$ cat src/rtl/fetch_pkg.sv
`default_nettype none
// ============================================================================
// Module   : fetch_pkg
// Purpose  : Shared types and constants for the instruction fetch sequencer.
// Revision : 1.0 - initial release
// ============================================================================
package fetch_pkg;

  // Fetch controller operating states
  typedef enum logic [1:0] {
    FS_RUN   = 2'd0,
    FS_HALT  = 2'd1,
    FS_FAULT = 2'd2
  } fetch_state_t;

  // One buffered fetch: address and the word read from it
  typedef struct packed {
    logic [31:0] pc;
    logic [31:0] word;
  } fetch_entry_t;

  localparam logic [5:0]  OPC_J         = 6'b000010;
  localparam logic [31:0] IMEM_UNMAPPED = 32'hFFFF_FFFF;

  // A J instruction whose pseudo-direct target is its own address
  function automatic logic is_self_jump(input logic [31:0] pc, input logic [31:0] word);
    return (word[31:26] == OPC_J) && ({pc[31:28], word[25:0], 2'b00} == pc);
  endfunction

endpackage
`default_nettype wire

$ cat src/rtl/fetch_queue.sv
`default_nettype none
// ============================================================================
// Module   : fetch_queue
// Purpose  : QDEPTH-entry FIFO of fetched words; entry 0 is always the head.
//            flush empties the queue in the same cycle (a concurrent pop is
//            simply absorbed by the flush).
// Revision : 1.0 - initial release
// ============================================================================
module fetch_queue
  import fetch_pkg::*;
#(
  parameter int QDEPTH = 2
) (
  input  logic         clk,
  input  logic         rst_n,
  input  logic         push,
  input  fetch_entry_t push_data,
  input  logic         pop,
  input  logic         flush,
  output logic         full,
  output logic         empty,
  output fetch_entry_t head
);

  localparam int CW = $clog2(QDEPTH + 1);

  fetch_entry_t  r_mem [QDEPTH];
  logic [CW-1:0] r_count;

  fetch_entry_t  w_mem_next [QDEPTH];
  logic [CW-1:0] w_count_next;
  logic [CW-1:0] w_wr_idx;

  // Shift on pop, write the new entry behind the surviving ones
  always_comb begin
    w_wr_idx = r_count - CW'(pop);
    for (int i = 0; i < QDEPTH; i++) begin
      w_mem_next[i] = r_mem[i];
    end
    if (pop) begin
      for (int i = 0; i < QDEPTH - 1; i++) begin
        w_mem_next[i] = r_mem[i + 1];
      end
    end
    for (int i = 0; i < QDEPTH; i++) begin
      if (push && (CW'(i) == w_wr_idx)) begin
        w_mem_next[i] = push_data;
      end
    end
    if (flush) begin
      w_count_next = '0;
    end else begin
      w_count_next = r_count - CW'(pop) + CW'(push);
    end
  end

  // Storage and occupancy registers; reset clears contents so the head reads zero
  always_ff @(posedge clk) begin
    if (!rst_n) begin
      r_count <= '0;
      for (int i = 0; i < QDEPTH; i++) begin
        r_mem[i] <= '0;
      end
    end else begin
      r_count <= w_count_next;
      for (int i = 0; i < QDEPTH; i++) begin
        r_mem[i] <= w_mem_next[i];
      end
    end
  end

  assign full  = (r_count == CW'(QDEPTH));
  assign empty = (r_count == '0);
  assign head  = r_mem[0];

endmodule
`default_nettype wire

$ cat src/rtl/fetch_sequencer.sv
`default_nettype none
// ============================================================================
// Module   : fetch_sequencer
// Purpose  : Drives the combinational instruction ROM, owns the PC, buffers
//            fetched words toward decode, handles redirects, flags unmapped
//            fetches / misaligned targets. Define FETCH_HALT_DETECT_EN to stop
//            fetching on a self-jump idle loop.
// Revision : 1.0 - initial release
// ============================================================================
module fetch_sequencer
  import fetch_pkg::*;
#(
  parameter logic [31:0] RESET_PC = 32'h0000_0000,
  parameter int          QDEPTH   = 2
) (
  input  logic        clk,
  input  logic        rst_n,
  output logic [31:0] imem_addr,
  input  logic [31:0] imem_word,
  input  logic        redirect_valid,
  input  logic [31:0] redirect_target,
  output logic        instr_valid,
  input  logic        instr_ready,
  output logic [31:0] instr_word,
  output logic [31:0] instr_pc,
  output logic        halted,
  output logic        fetch_fault,
  output logic [31:0] fault_pc
);

`ifdef FETCH_HALT_DETECT_EN
  localparam bit c_HALT_EN = 1'b1;
`else
  localparam bit c_HALT_EN = 1'b0;
`endif

  fetch_state_t r_state, w_state_next;
  logic [31:0]  r_pc, w_pc_next;
  logic [31:0]  r_fault_pc, w_fault_pc_next;

  logic         w_push, w_pop, w_full, w_empty, w_fetch;
  fetch_entry_t w_head;

  // Redirect wins; otherwise fetch when running and the queue has room after this pop
  always_comb begin
    w_state_next    = r_state;
    w_pc_next       = r_pc;
    w_fault_pc_next = r_fault_pc;
    w_push          = 1'b0;
    w_pop           = !w_empty && instr_ready;
    w_fetch         = (r_state == FS_RUN) && !redirect_valid && (!w_full || w_pop);
    if (redirect_valid) begin
      w_pc_next = redirect_target;
      if (redirect_target[1:0] != 2'b00) begin
        w_state_next    = FS_FAULT;
        w_fault_pc_next = redirect_target;
      end else begin
        w_state_next = FS_RUN;
      end
    end else if (w_fetch) begin
      if (imem_word == IMEM_UNMAPPED) begin
        w_state_next    = FS_FAULT;
        w_fault_pc_next = r_pc;
      end else begin
        w_push = 1'b1;
        if (is_self_jump(r_pc, imem_word)) begin
          // PC holds on a self-jump; only the halt transition is optional
          if (c_HALT_EN) begin
            w_state_next = FS_HALT;
          end
        end else begin
          w_pc_next = r_pc + 32'd4;
        end
      end
    end
  end

  // State, PC and fault address registers
  always_ff @(posedge clk) begin
    if (!rst_n) begin
      r_state    <= FS_RUN;
      r_pc       <= RESET_PC;
      r_fault_pc <= '0;
    end else begin
      r_state    <= w_state_next;
      r_pc       <= w_pc_next;
      r_fault_pc <= w_fault_pc_next;
    end
  end

  fetch_queue #(
    .QDEPTH (QDEPTH)
  ) u_queue (
    .clk       (clk),
    .rst_n     (rst_n),
    .push      (w_push),
    .push_data ({r_pc, imem_word}),
    .pop       (w_pop),
    .flush     (redirect_valid),
    .full      (w_full),
    .empty     (w_empty),
    .head      (w_head)
  );

  assign imem_addr   = r_pc;
  assign instr_valid = !w_empty;
  assign instr_word  = w_head.word;
  assign instr_pc    = w_head.pc;
  assign halted      = c_HALT_EN && (r_state == FS_HALT);
  assign fetch_fault = (r_state == FS_FAULT);
  assign fault_pc    = r_fault_pc;

endmodule
`default_nettype wire
$ cat config.mk
export PLATFORM = ihp-sg13g2
export DESIGN_NAME = fetch_sequencer
export DESIGN_NICKNAME = d
export VERILOG_FILES = /design/src/rtl/fetch_pkg.sv /design/src/rtl/fetch_queue.sv /design/src/rtl/fetch_sequencer.sv
export SDC_FILE = /design/constraint.sdc
export NUM_CORES = 1
export LEC_CHECK = 0
export BUFFER_PORTS_ARGS = -buffer_cell sg13g2_buf_2
export CAP_MARGIN = 20
export CORE_ASPECT_RATIO = 0.7
export CORE_UTILIZATION = 45
export DETAILED_ROUTE_END_ITERATION = 12
export PLACE_DENSITY_LB_ADDON = 0.05
export REMOVE_ABC_BUFFERS = 1
export SETUP_SLACK_MARGIN = 0.4
export SYNTH_ARGS = -nofsm -noshare
export SYNTH_HDL_FRONTEND = slang
export SYNTH_SLANG_ARGS = --single-unit
$ cat constraint.sdc
create_clock -name clk -period 1.5 [get_ports clk]
set_input_delay 0.3 -clock clk [delete_from_list [all_inputs] [get_ports clk]]
set_output_delay 0.3 -clock clk [all_outputs]
set_load 0.1 [all_outputs]
==> results.txt, run 1 <==
The flow ran to the end, but the final reports show violations. The checks that failed: fanout limit, setup timing. At the end of routability-driven placement, the weighted congestion stood at 0.5212. The growth of design area from synthesis to finish is 55.53%. The per-instance average area after synthesis came out at 17.03 um2. The floorplan step defined a die boundary enclosing 61580 um2. The post-synthesis cell type count is 37.

In this run the cell area of the synthesized design comes to 20350 um2. The share of final-layout standard cells stronger than drive strength 1 is 35.17%. The pin count of the biggest net entering global routing came out at 17. The total CTS buffers came out at 49.

The pre-CTS setup slack is -0.6304 ns. Measured along the y axis, the die boundary spans 212.9 um. For this block, the via count after detailed routing is 9642. Setup repair after global routing could not meet its margin everywhere. The number of buffers added on ports is 197. CTS built an H-tree with a depth of 5. The Metal4 layer wire length in the routed design is 838 um. The utilization after layout is 71.69%. The initial core utilization is 46.10%. Yosys attributes the largest share of cell area to sg13g2_dfrbpq_1, sg13g2_mux2_1, sg13g2_nor2_1, sg13g2_buf_1, sg13g2_a21oi_1.

The top fanout value on the critical path is 3. The share of the synthesized area in the top cell type is 46.94%. The combinational fraction of design power came out at 21.3%. The final worst-path cycle share is 101.0%. Clock-pin slew was measured on the worst setup and hold paths at 0.03 ns.

VDD sags by at most 10.52 mV. STA classifies the critical path startpoint as a register. The number of cell instances on the worst register-to-register path is 10. The max-fanout violation count came out at 1. The portion of total power attributed to sequential cells came out at 48.0%.

Among all flip-flop cells after synthesis, the most frequent one is sg13g2_dfrbpq_1. The I/O pin total came out at 199. After detailed routing, the number of remaining DRC violations is 0. The via count of the first global-routing pass came out at 10080. The highest attainable clock frequency came out at 660.2 MHz.

The total number of clock tree sinks came out at 195. At the worst endpoint, the required time is 1.74 ns. The clock network power share came out at 30.7%.

The worst hold path was traced through 3 stages. Summed over all layers, the global routing overflow is 0. The library cell used most frequently in the layout, excluding fill and tap cells, is sg13g2_buf_8. TritonCTS built the clock tree. The power per cell area is 497.3 nW/um2. Synthesis produced a netlist whose cell count is 1195. The top cell types in the final layout, fill and taps aside, are sg13g2_buf_8, sg13g2_tiehi, sg13g2_dfrbpq_1. The number of well taps came out at 0. The global-route wire length before repair is 73470 um. The count of antenna-violating nets left after detailed routing is 0. In this run, the number of DRC markers left after iteration 0 of detailed routing was 438. The static power due to leakage came out at 1133 nW. The clock network latency to the later pin of the worst-skew pair came out at 0.38 ns.

The number of max-capacitance violations reported came out at 0. Across every metal layer, demand over resource in global routing totals 10.34%. At the end of the flow, the number of nets in the layout was 1850. The antenna diode count is 0.

The average wire per standard cell came out at 28.55 um. The initial antenna violation count is 0. The share of total power consumed by net switching is 22.91%. The detailed-placement wirelength estimate came out at 37220 um.

The number of pins exceeding their max-slew limit in the final report is 0. The path class of the tightest hold or removal check is in -> reg. The synthesized design spends more area on one cell type than any other, namely sg13g2_dfrbpq_1. The worst setup slack after layout is -0.01470 ns. In this run the clock root is driven by a sg13g2_buf_8. The wire length on Metal3 is 22270 um. After detailed routing, the total wire length is 50900 um. The endpoint type of the worst setup path is a register. The worst slew slack as a fraction of its limit is 89.49%. Dividing the detail-routed via count by the number of cells gives 5.408. The worst endpoint data arrival time is 1.75 ns.

The slew at the pin with the worst max-slew slack came out at 0.2636 ns. The routed length on Metal2 came out at 27790 um. The final setup violation count is 2.

The internal power of the cells totals 12.13 mW. Sequential cells were found to cover 46.94% of the synthesized design area. The clock skew after layout came out at 0.005794 ns. The die width came out at 289.2 um. The iteration count of the initial detailed-routing pass came out at 5. The floorplan core area is 44150 um2.

The net switching component of the power is 3.607 mW. In this run the deepest clock path goes through 3 buffers. The count of state elements after synthesis came out at 195. For the finished layout, the period the worst path requires is 1.515 ns. The setup path with the least slack is of type reg -> reg. The number of endpoints with negative hold slack in the final report came to 0.

The count of yosys warnings during synthesis came out at 1. After floorplanning, the core was divided into 46 placement rows.
registers in the layout, summed over array words and instances, names as in the netlist:
name,count
u_queue.r_mem,128
fault_pc,32
imem_addr,32
u_queue.r_count,2
r_state,1
worst max-delay path: stages, from the launching register on:
cell	delay (ns)
sg13g2_dfrbpq_2	0.19
sg13g2_xor2_1	0.11
sg13g2_nor4_2	0.18
sg13g2_buf_2	0.14
sg13g2_nand2_1	0.05
sg13g2_or4_1	0.19
sg13g2_buf_4	0.10
sg13g2_nand3_1	0.09
sg13g2_buf_2	0.12
sg13g2_or4_1	0.09
sg13g2_nand4_1	0.11
metal layers:
| metal | global-route usage, % | part of all wire (%) |
|---|---|---|
| Metal4 | 0.1632 | 1.6 |
| Metal2 | 24.80 | 55 |
| Metal5 | 0 | 0 |
| Metal3 | 17.24 | 44 |
final cells by class:
class,count,area (um2)
flip-flops and latches,195,9611
inverters,10,54.43
repair buffers,519,9600
fillers,1914,12500
clock buffers,49,1504
clock inverters,3,16.33
multi-input cells,811,9446
tie cells,196,1422
path summary, 6_finish.rpt:
path                                             from                     to  slack, ns
worst min-delay path              redirect_target[12]          imem_addr[12]       0.13
worst min register to register  u_queue.r_mem[0][108]  u_queue.r_mem[0][108]       0.30
worst max register to register          imem_addr[25]          imem_addr[18]      -0.01
worst max-delay path                    imem_addr[25]          imem_addr[18]      -0.01
through the flow:
step	std cells	setup TNS (ns)	hold WS [ns]	total power, mW	area [um2]
after floorplan	1212	-200.30	0.2775	9.137	19650
after global placement	1645	-33.37	0.2861	9.837	23770
after detailed placement	1649	-45.56	0.2908	9.854	23800
after CTS	1749	0	0.1029	15.24	28800
after global routing	1783	-3.821	0.1041	16.19	31650
final	1783	-0.02580	0.1260	15.74	31650
logic make-up (layout without fill, tap and decap cells):
family | after synthesis | count (layout) | share of synthesized area, %
simple gates | 530 | 530 | 22.98
other cells | 2 | 196 | 0.07132
flops | 195 | 195 | 46.94
buf+inv | 187 | 581 | 10.65
compound gates | 120 | 120 | 5.608
mux | 127 | 127 | 11.32
xor+xnor | 34 | 34 | 2.425
cell usage after synthesis, drive strengths merged, types with 6 or more instances:
master and count:
buf 177, nand2 40, nor2 144, a221oi 6
nor2b 84, inv 10, nand3 40, o21ai 26
dfrbpq 195, or2 7, nand2b 7, and2 73
xnor2 8, nor3 74, nor4 13, a21oi 83
xor2 26, mux2 127, nand4 31, and3 6
power groups by stage:
stage / Sequential [mW] / Combinational (mW) / Clock (mW)
3_5_place_dp: 7.56 / 2.29 / 0
5_1_grt: 7.58 / 3.51 / 5.09
2_1_floorplan: 8.40 / 0.735 / 0
3_3_place_gp: 7.56 / 2.28 / 0
6_report: 7.56 / 3.35 / 4.83
4_1_cts: 7.53 / 2.84 / 4.87
timing repair:
item / in CTS / in global routing
gates resized for setup: 373 / 337
setup buffers: 48 / 34
hold buffers: 0 / 0
setup endpoints to repair: 322 / 321
pin swaps: 72 / 55
endpoints found under the hold margin: 0 / 0
(Power assumes the default switching activity.)
==> inputs of run 2 (changes only) <==
Settings changed: HOLD_SLACK_MARGIN from default to 0.15.
==> run 2 against run 1 <==
Sequential power barely moved; largest power group unchanged; global-route usage barely moved; the run still ends with fanout limit, setup timing unresolved; combinational power about the same; design area up 0.28%; hold slack better by 0.062 ns; clock skew about the same; wire length rose by 0.15%; setup slack better by 0.0071 ns; critical path depth is the same; core utilization rose by 0.20 points; non-clock buffer count is 10 higher; clock-buffer cell count did not move.
==> results.txt, run 2 (synthesized netlist as in run 1, its figures left out) <==
The total number of clock tree sinks came out at 195 (unchanged). The tree is rooted in a sg13g2_buf_8. The data required time at the worst endpoint came out at 1.73 ns (about the same). The top fanout value on the critical path is 7 (+4). The clock transition at the registers of the reported paths came out at 0.03 ns (about the same).

The routed via count was 9651 (+0.093%). STA classifies the critical path startpoint as a register. The I/O pin total came to 199 (unchanged).

The class of the tightest hold or removal check is in -> reg. The global-route track usage on Metal3 is 17.20% (-0.044 points). The total global routing overflow came to 0 (unchanged). The share of final-layout standard cells stronger than drive strength 1 came out at 34.41% (-0.75 points). The flip-flop count of the largest register after layout is 128 (unchanged).

The iteration count of the initial detailed-routing pass is 5 (unchanged). The shortest period the worst path allows came out at 1.508 ns (-0.007093 ns). The number of filler cells placed in the layout is 1923 (+0.47%). The clock network latency to the later pin of the worst-skew pair is 0.38 ns (about the same).

The number of buffers added on ports is 197 (unchanged). The number of max-capacitance violations reported came to 0 (unchanged). The worst endpoint data arrival time came out at 1.73 ns (-0.02 ns). The final weighted congestion of routability-driven global placement came out at 0.5212 (unchanged).

The slew at the pin with the worst max-slew slack was 0.2667 ns (+0.003147 ns). The peak ir drop on the vdd network came out at 12.68 mV (+21%). The worst slew slack as a fraction of its limit is 89.36% (-0.13 points). The DRC marker count from the first detailed-route iteration came to 444 (+1.4%).

The library cell used most frequently in the layout, excluding fill and tap cells, is sg13g2_buf_8. The Metal2 usage in global routing is 25.06% (+0.26 points). The worst setup path is captured at a register. The via count of the first global-routing pass is 10140 (+0.65%).

The global routing stage identified its most utilized layer as Metal2. In the layout the commonest cells are sg13g2_buf_8, sg13g2_tiehi, sg13g2_dfrbpq_1. The clock tree from TritonCTS is built. The area taken by multi-input logic gates is 9431 um2 (-0.15%). The average wire per standard cell came out at 28.43 um (-0.41%).

The number of endpoints with negative hold slack in the final report came out at 0 (unchanged). The number of placement rows is 46 (unchanged). The setup TNS is -0.01229 ns (+0.01351 ns).

The pin count of the biggest net entering global routing is 17 (unchanged). The static power due to leakage came out at 1125 nW (-0.71%). The global-route wire length before repair is 73840 um (+0.51%). The number of pins exceeding their max-slew limit in the final report is 0 (unchanged).

Setup repair after global routing could not meet its margin everywhere. The final setup violation count is 2 (unchanged). The count of antenna-violating nets left after detailed routing came out at 0 (unchanged). The total area of sequential cells came to 9611 um2 (unchanged). The max-fanout violation count is 1 (unchanged). The worst hold margin is 0.1885 ns (+0.06244 ns). The clock skew after layout is 0.005620 ns (-0.0001736 ns). The number of H-tree levels came out at 5 (unchanged).

The initial core utilization came to 46.10% (unchanged). The total CTS buffers came out at 49 (unchanged). The global routing usage on Metal4 came out at 0.1845% (+0.021 points). The flow ran to the end, but the final reports show violations.

The post-detailed-routing wire length came to 50970 um (+0.15%). The critical path start-end classification is reg -> reg. The growth of design area from synthesis to finish is 55.96%.

The detailed-placement wirelength estimate came out at 37220 um (unchanged). The layout net count came out at 1860 (+0.54%). The register with the most flip-flops in the final layout is u_queue.r_mem. The DRC violations left is 0 (unchanged).

The floorplan core area came out at 44150 um2 (unchanged). The antenna diode count is 0 (unchanged). The power per cell area is 495.6 nW/um2 (-0.34%). The final worst-path cycle share is 100.5% (-0.47 points). The overall die area was 61580 um2 (unchanged). The worst setup slack after layout came to -0.007608 ns (+0.007093 ns). The routed via count divided by cell count is 5.383 (-0.46%).

The highest attainable clock frequency is 663.3 MHz (+0.47%). The utilization after layout was 71.89% (+0.20 points). The maximum clock insertion buffer count is 3 (unchanged). The final reports fail on fanout limit, setup timing.

The initial antenna violation count came to 0 (unchanged). The number of well taps was 0 (unchanged). The die width came to 289.2 um (unchanged). The die span in y came out at 212.9 um (unchanged).

The global-route usage over all layers came to 10.39% (+0.048 points).
run 2: layer usage:
layer   routed length, um  vias up
Metal5                  0        -
Metal3              22330      138
Metal4                701        0
Metal2              27940     4376
Metal1                  -     5137
run 2: worst paths after layout:
check                              from                     to  slack, ns  depth (start not counted)
hold reg to reg   u_queue.r_mem[0][108]  u_queue.r_mem[0][108]       0.30                          2
setup / recovery          imem_addr[25]          imem_addr[10]     -0.008                         10
setup reg to reg          imem_addr[25]          imem_addr[10]     -0.008                         10
hold / removal       redirect_target[5]           imem_addr[5]       0.19                          3
run 2: worst max-delay path, stage by stage (launching register included):
cell and delay (ns):
sg13g2_dfrbpq_2 0.19, sg13g2_xor2_1 0.11, sg13g2_nor4_2 0.17, sg13g2_buf_2 0.14, sg13g2_nand2_1 0.05, sg13g2_or4_1 0.18, sg13g2_buf_4 0.09, sg13g2_buf_8 0.08
sg13g2_and2_1 0.09, sg13g2_buf_4 0.09, sg13g2_a221oi_1 0.15
run 2: power breakdown:
part | total [mW] | internal, mW | switching (mW)
clock | 4.82 | 3.17 | 1.65
combinational | 3.34 | 1.56 | 1.78
sequential | 7.57 | 7.40 | 0.171
total | 15.7 | 12.1 | 3.60
run 2: area by class of cell:
class                           count  share of cell area [%]
Clock buffer                       49                   4.739
Clock inverter                      3                 0.05145
Inverter                           10                  0.1715
Multi-Input combinational cell    811                   29.71
Sequential cell                   195                   30.28
Tie cell                          196                   4.482
Timing Repair Buffer              529                   30.56
run 2: per-stage QoR:
step / power (mW) / setup WS, ns / cells / cell area, um2
final: 15.73 / -0.007608 / 1793 / 31740
after global routing: 16.18 / -0.1013 / 1793 / 31740
after CTS: 15.28 / 0.006476 / 1770 / 29150
after detailed placement: 9.854 / -0.6304 / 1649 / 23800
after global placement: 9.837 / -0.3253 / 1645 / 23770
after floorplan: 9.137 / -2.101 / 1212 / 19650
run 2: timing repair:
item                                    CTS  global route
setup buffers                            48            23
endpoints found under the hold margin    21             0
endpoints found under the setup margin  322           321
gates resized for setup                 373           321
pin swaps                                72            52
hold buffers                             21             0
==> inputs of run 3 (changes only) <==
Settings changed: MAX_ROUTING_LAYER from default to Metal4, SETUP_SLACK_MARGIN 0.4 to 0.5, SKIP_LAST_GASP from default to 1.
==> run 3 against run 2 <==
The flow still finishes with violations (fanout limit, setup timing); critical path type unchanged; hold slack lost 0.012 ns; sequential share of layout area is 2.0 points lower; via count increased by 4.2%; critical path depth increased by 2; non-clock buffer count is 86 higher; clock skew up 0.0019 ns.
==> results.txt, run 3 (synthesized netlist as in run 1, its figures left out) <==
The routed via count divided by cell count came out at 5.353 (-0.54%). The floorplan core area is 44150 um2 (unchanged). The highest attainable clock frequency is 643.8 MHz (-2.9%). The shortest period the worst path allows is 1.553 ns (+0.04560 ns). The stage delay of the slowest cell on the critical path came out at 0.18 ns (about the same). The die span in y came out at 212.9 um (unchanged). The pin count of the biggest net entering global routing is 17 (unchanged).

The max-fanout violation count came to 1 (unchanged). The clock network power share came out at 29.7% (-1.0 points). The total global routing overflow is 0 (unchanged). Traced cell by cell, the critical path runs through nor2b_2, a21o_1, a21o_2, nor2_2, nand3b_1, buf_2, buf_8, buf_16, buf_16, buf_16, nor2b_1, nor3_1. TritonCTS built the clock tree. The number of placement rows came to 46 (unchanged). The share of total power consumed by net switching is 22.83% (-0.067 points). The detailed-placement wirelength estimate was 37220 um (unchanged). The power per cell area was 471.2 nW/um2 (-4.9%). The count of antenna-violating nets left after detailed routing came out at 0 (unchanged).

The utilization after layout is 78.38% (+6.5 points). The worst hold margin came out at 0.1764 ns (-0.01207 ns). The maximum clock insertion buffer count came out at 3 (unchanged). The global-route wire length before repair is 74480 um (+0.87%). The antenna diode count is 0 (unchanged).

The iteration count of the initial detailed-routing pass came to 5 (unchanged). The total CTS buffers is 49 (unchanged). The flow ran to the end, but the final reports show violations. The worst setup slack after layout came out at -0.05321 ns (-0.04560 ns). The design internal power came out at 12.58 mW (+3.7%).

The final setup violation count is 5 (+3). The number of pins exceeding their max-slew limit in the final report is 0 (unchanged). The average wire per standard cell came out at 28.77 um (+1.2%). The peak ir drop on the vdd network came out at 11.83 mV (-6.7%). The number of H-tree levels is 5 (unchanged). The final weighted congestion of routability-driven global placement is 0.6494 (+25%). The top fanout value on the critical path is 8 (+1). The total number of clock tree sinks came out at 195 (unchanged).

The via count of the first global-routing pass came out at 10250 (+1.1%). The post-detailed-routing wire length is 54060 um (+6.1%). The number of buffers added on ports is 197 (unchanged). The final reports fail on fanout limit, setup timing. The DRC marker count from the first detailed-route iteration is 495 (+11%). The setup path with the least slack is of type reg -> reg. The flip-flop count of the largest register after layout came out at 128 (unchanged). Setup repair after global routing could not meet its margin everywhere.

The clock skew after layout came out at 0.007534 ns (+0.001914 ns). The DRC violations left is 0 (unchanged). The share of final-layout standard cells stronger than drive strength 1 was 37.63% (+3.2 points). The portion of total power attributed to sequential cells came out at 47.0% (-1.1 points). The clock transition at the registers of the reported paths came out at 0.03 ns (about the same).

The clock network latency to the later pin of the worst-skew pair is 0.38 ns (about the same). The worst slew slack as a fraction of its limit is 89.44% (about the same). The final worst-path cycle share is 103.5% (+3.0 points). The initial antenna violation count is 0 (unchanged). The global-route usage over all layers is 14.53% (+4.1 points). The number of max-capacitance violations reported came out at 0 (unchanged).

The data required time at the worst endpoint came to 1.73 ns (about the same). The setup TNS is -0.09384 ns (-0.08155 ns). Counting stages on the worst path, the most repeated cell is sg13g2_buf_16.

The number of endpoints with negative hold slack in the final report is 0 (unchanged). Counting flops per register, the top entry is u_queue.r_mem. The slew at the pin with the worst max-slew slack was 0.2647 ns (-0.002008 ns). The growth of design area from synthesis to finish came out at 70.03%. The layout net count is 1946 (+4.6%). The number of well taps is 0 (unchanged). For this design, the slowest cell found on the critical path is sg13g2_dfrbpq_2. The die width came out at 289.2 um (unchanged). The I/O pin total is 199 (unchanged). The initial core utilization is 46.10% (unchanged). The endpoint type of the worst setup path is a register. The net switching component of the power came to 3.722 mW (+3.4%). The startpoint type of the worst setup path is a register.

The class of the tightest hold or removal check is in -> reg. The static power due to leakage is 1054 nW (-6.3%). Leaving out fill and tap cells, the most frequent cells in the layout are sg13g2_buf_1, sg13g2_tiehi, sg13g2_buf_16. The overall die area is 61580 um2 (unchanged). The worst endpoint data arrival time came to 1.78 ns (+0.05 ns). The combinational fraction of design power is 23.3% (+2.1 points).

The most common cell after layout, fill and taps aside is sg13g2_buf_1. The routed via count came to 10060 (+4.2%). The cell sitting at the root of the clock tree is a sg13g2_buf_8.
## run 3: area by class of cell
| class | count | area (um2) |
|---|---|---|
| Clock inverter | 3 | 16.33 |
| Sequential cell | 195 | 9781 |
| Tie cell | 196 | 1422 |
| Multi-Input combinational cell | 811 | 9404 |
| Timing Repair Buffer | 615 | 12420 |
| Inverter | 10 | 54.43 |
| Fill cell | 1616 | 9547 |
| Clock buffer | 49 | 1504 |
## run 3: timing repair
action                                  in CTS  in global routing
endpoints found under the setup margin     322                323
gates resized for setup                    350                546
hold buffers                                20                  0
setup buffers                               56                102
endpoints found under the hold margin       20                  0
pin swaps                                   63                 62
## run 3: path summary, 6_finish.rpt
| path | slack [ns] | cells after the start | from | end |
|---|---|---|---|---|
| max reg2reg | -0.05 | 12 | u_queue.r_count[1] | u_queue.r_mem[0][24] |
| max | -0.05 | 12 | u_queue.r_count[1] | u_queue.r_mem[0][24] |
| min reg2reg | 0.30 | 2 | u_queue.r_mem[0][108] | u_queue.r_mem[0][108] |
| min | 0.18 | 3 | redirect_target[5] | imem_addr[5] |
## run 3: per-layer routing
| layer | part of all wire [%] | wire, um | track usage, % | vias to the layer above |
|---|---|---|---|---|
| Metal3 | 42 | 22790 | 17.29 | 178 |
| Metal1 | - | - | - | 5302 |
| Metal5 | 0 | 0 | - | - |
| Metal2 | 56 | 30180 | 25.23 | 4579 |
| Metal4 | 2.0 | 1092 | 0.2555 | 0 |
## run 3: stage by stage
step | power, mW | cell area, um2 | std cells | setup WS, ns
2_1_floorplan | 9.137 | 19650 | 1212 | -2.101
4_1_cts | 15.28 | 29090 | 1777 | 0.006479
3_3_place_gp | 9.837 | 23770 | 1645 | -0.3253
6_report | 16.31 | 34600 | 1879 | -0.05321
5_1_grt | 16.74 | 34600 | 1879 | -0.09766
3_5_place_dp | 9.854 | 23800 | 1649 | -0.6304
## run 3: critical path, delay by kind of cell (launching register included)
family                 cells  cell delay, ns
flip-flops                 1            0.18
AO/OA/AOI/OAI              2            0.26
AND/OR/NAND/NOR            5            0.50
buffers and inverters      5            0.45
## run 3: power by group through the flow
stage,logic [mW],clock network [mW],registers [mW]
3_3_place_gp,2.28,0,7.56
5_1_grt,3.97,5.09,7.68
2_1_floorplan,0.735,0,8.40
3_5_place_dp,2.29,0,7.56
6_report,3.81,4.84,7.66
4_1_cts,2.88,4.87,7.53
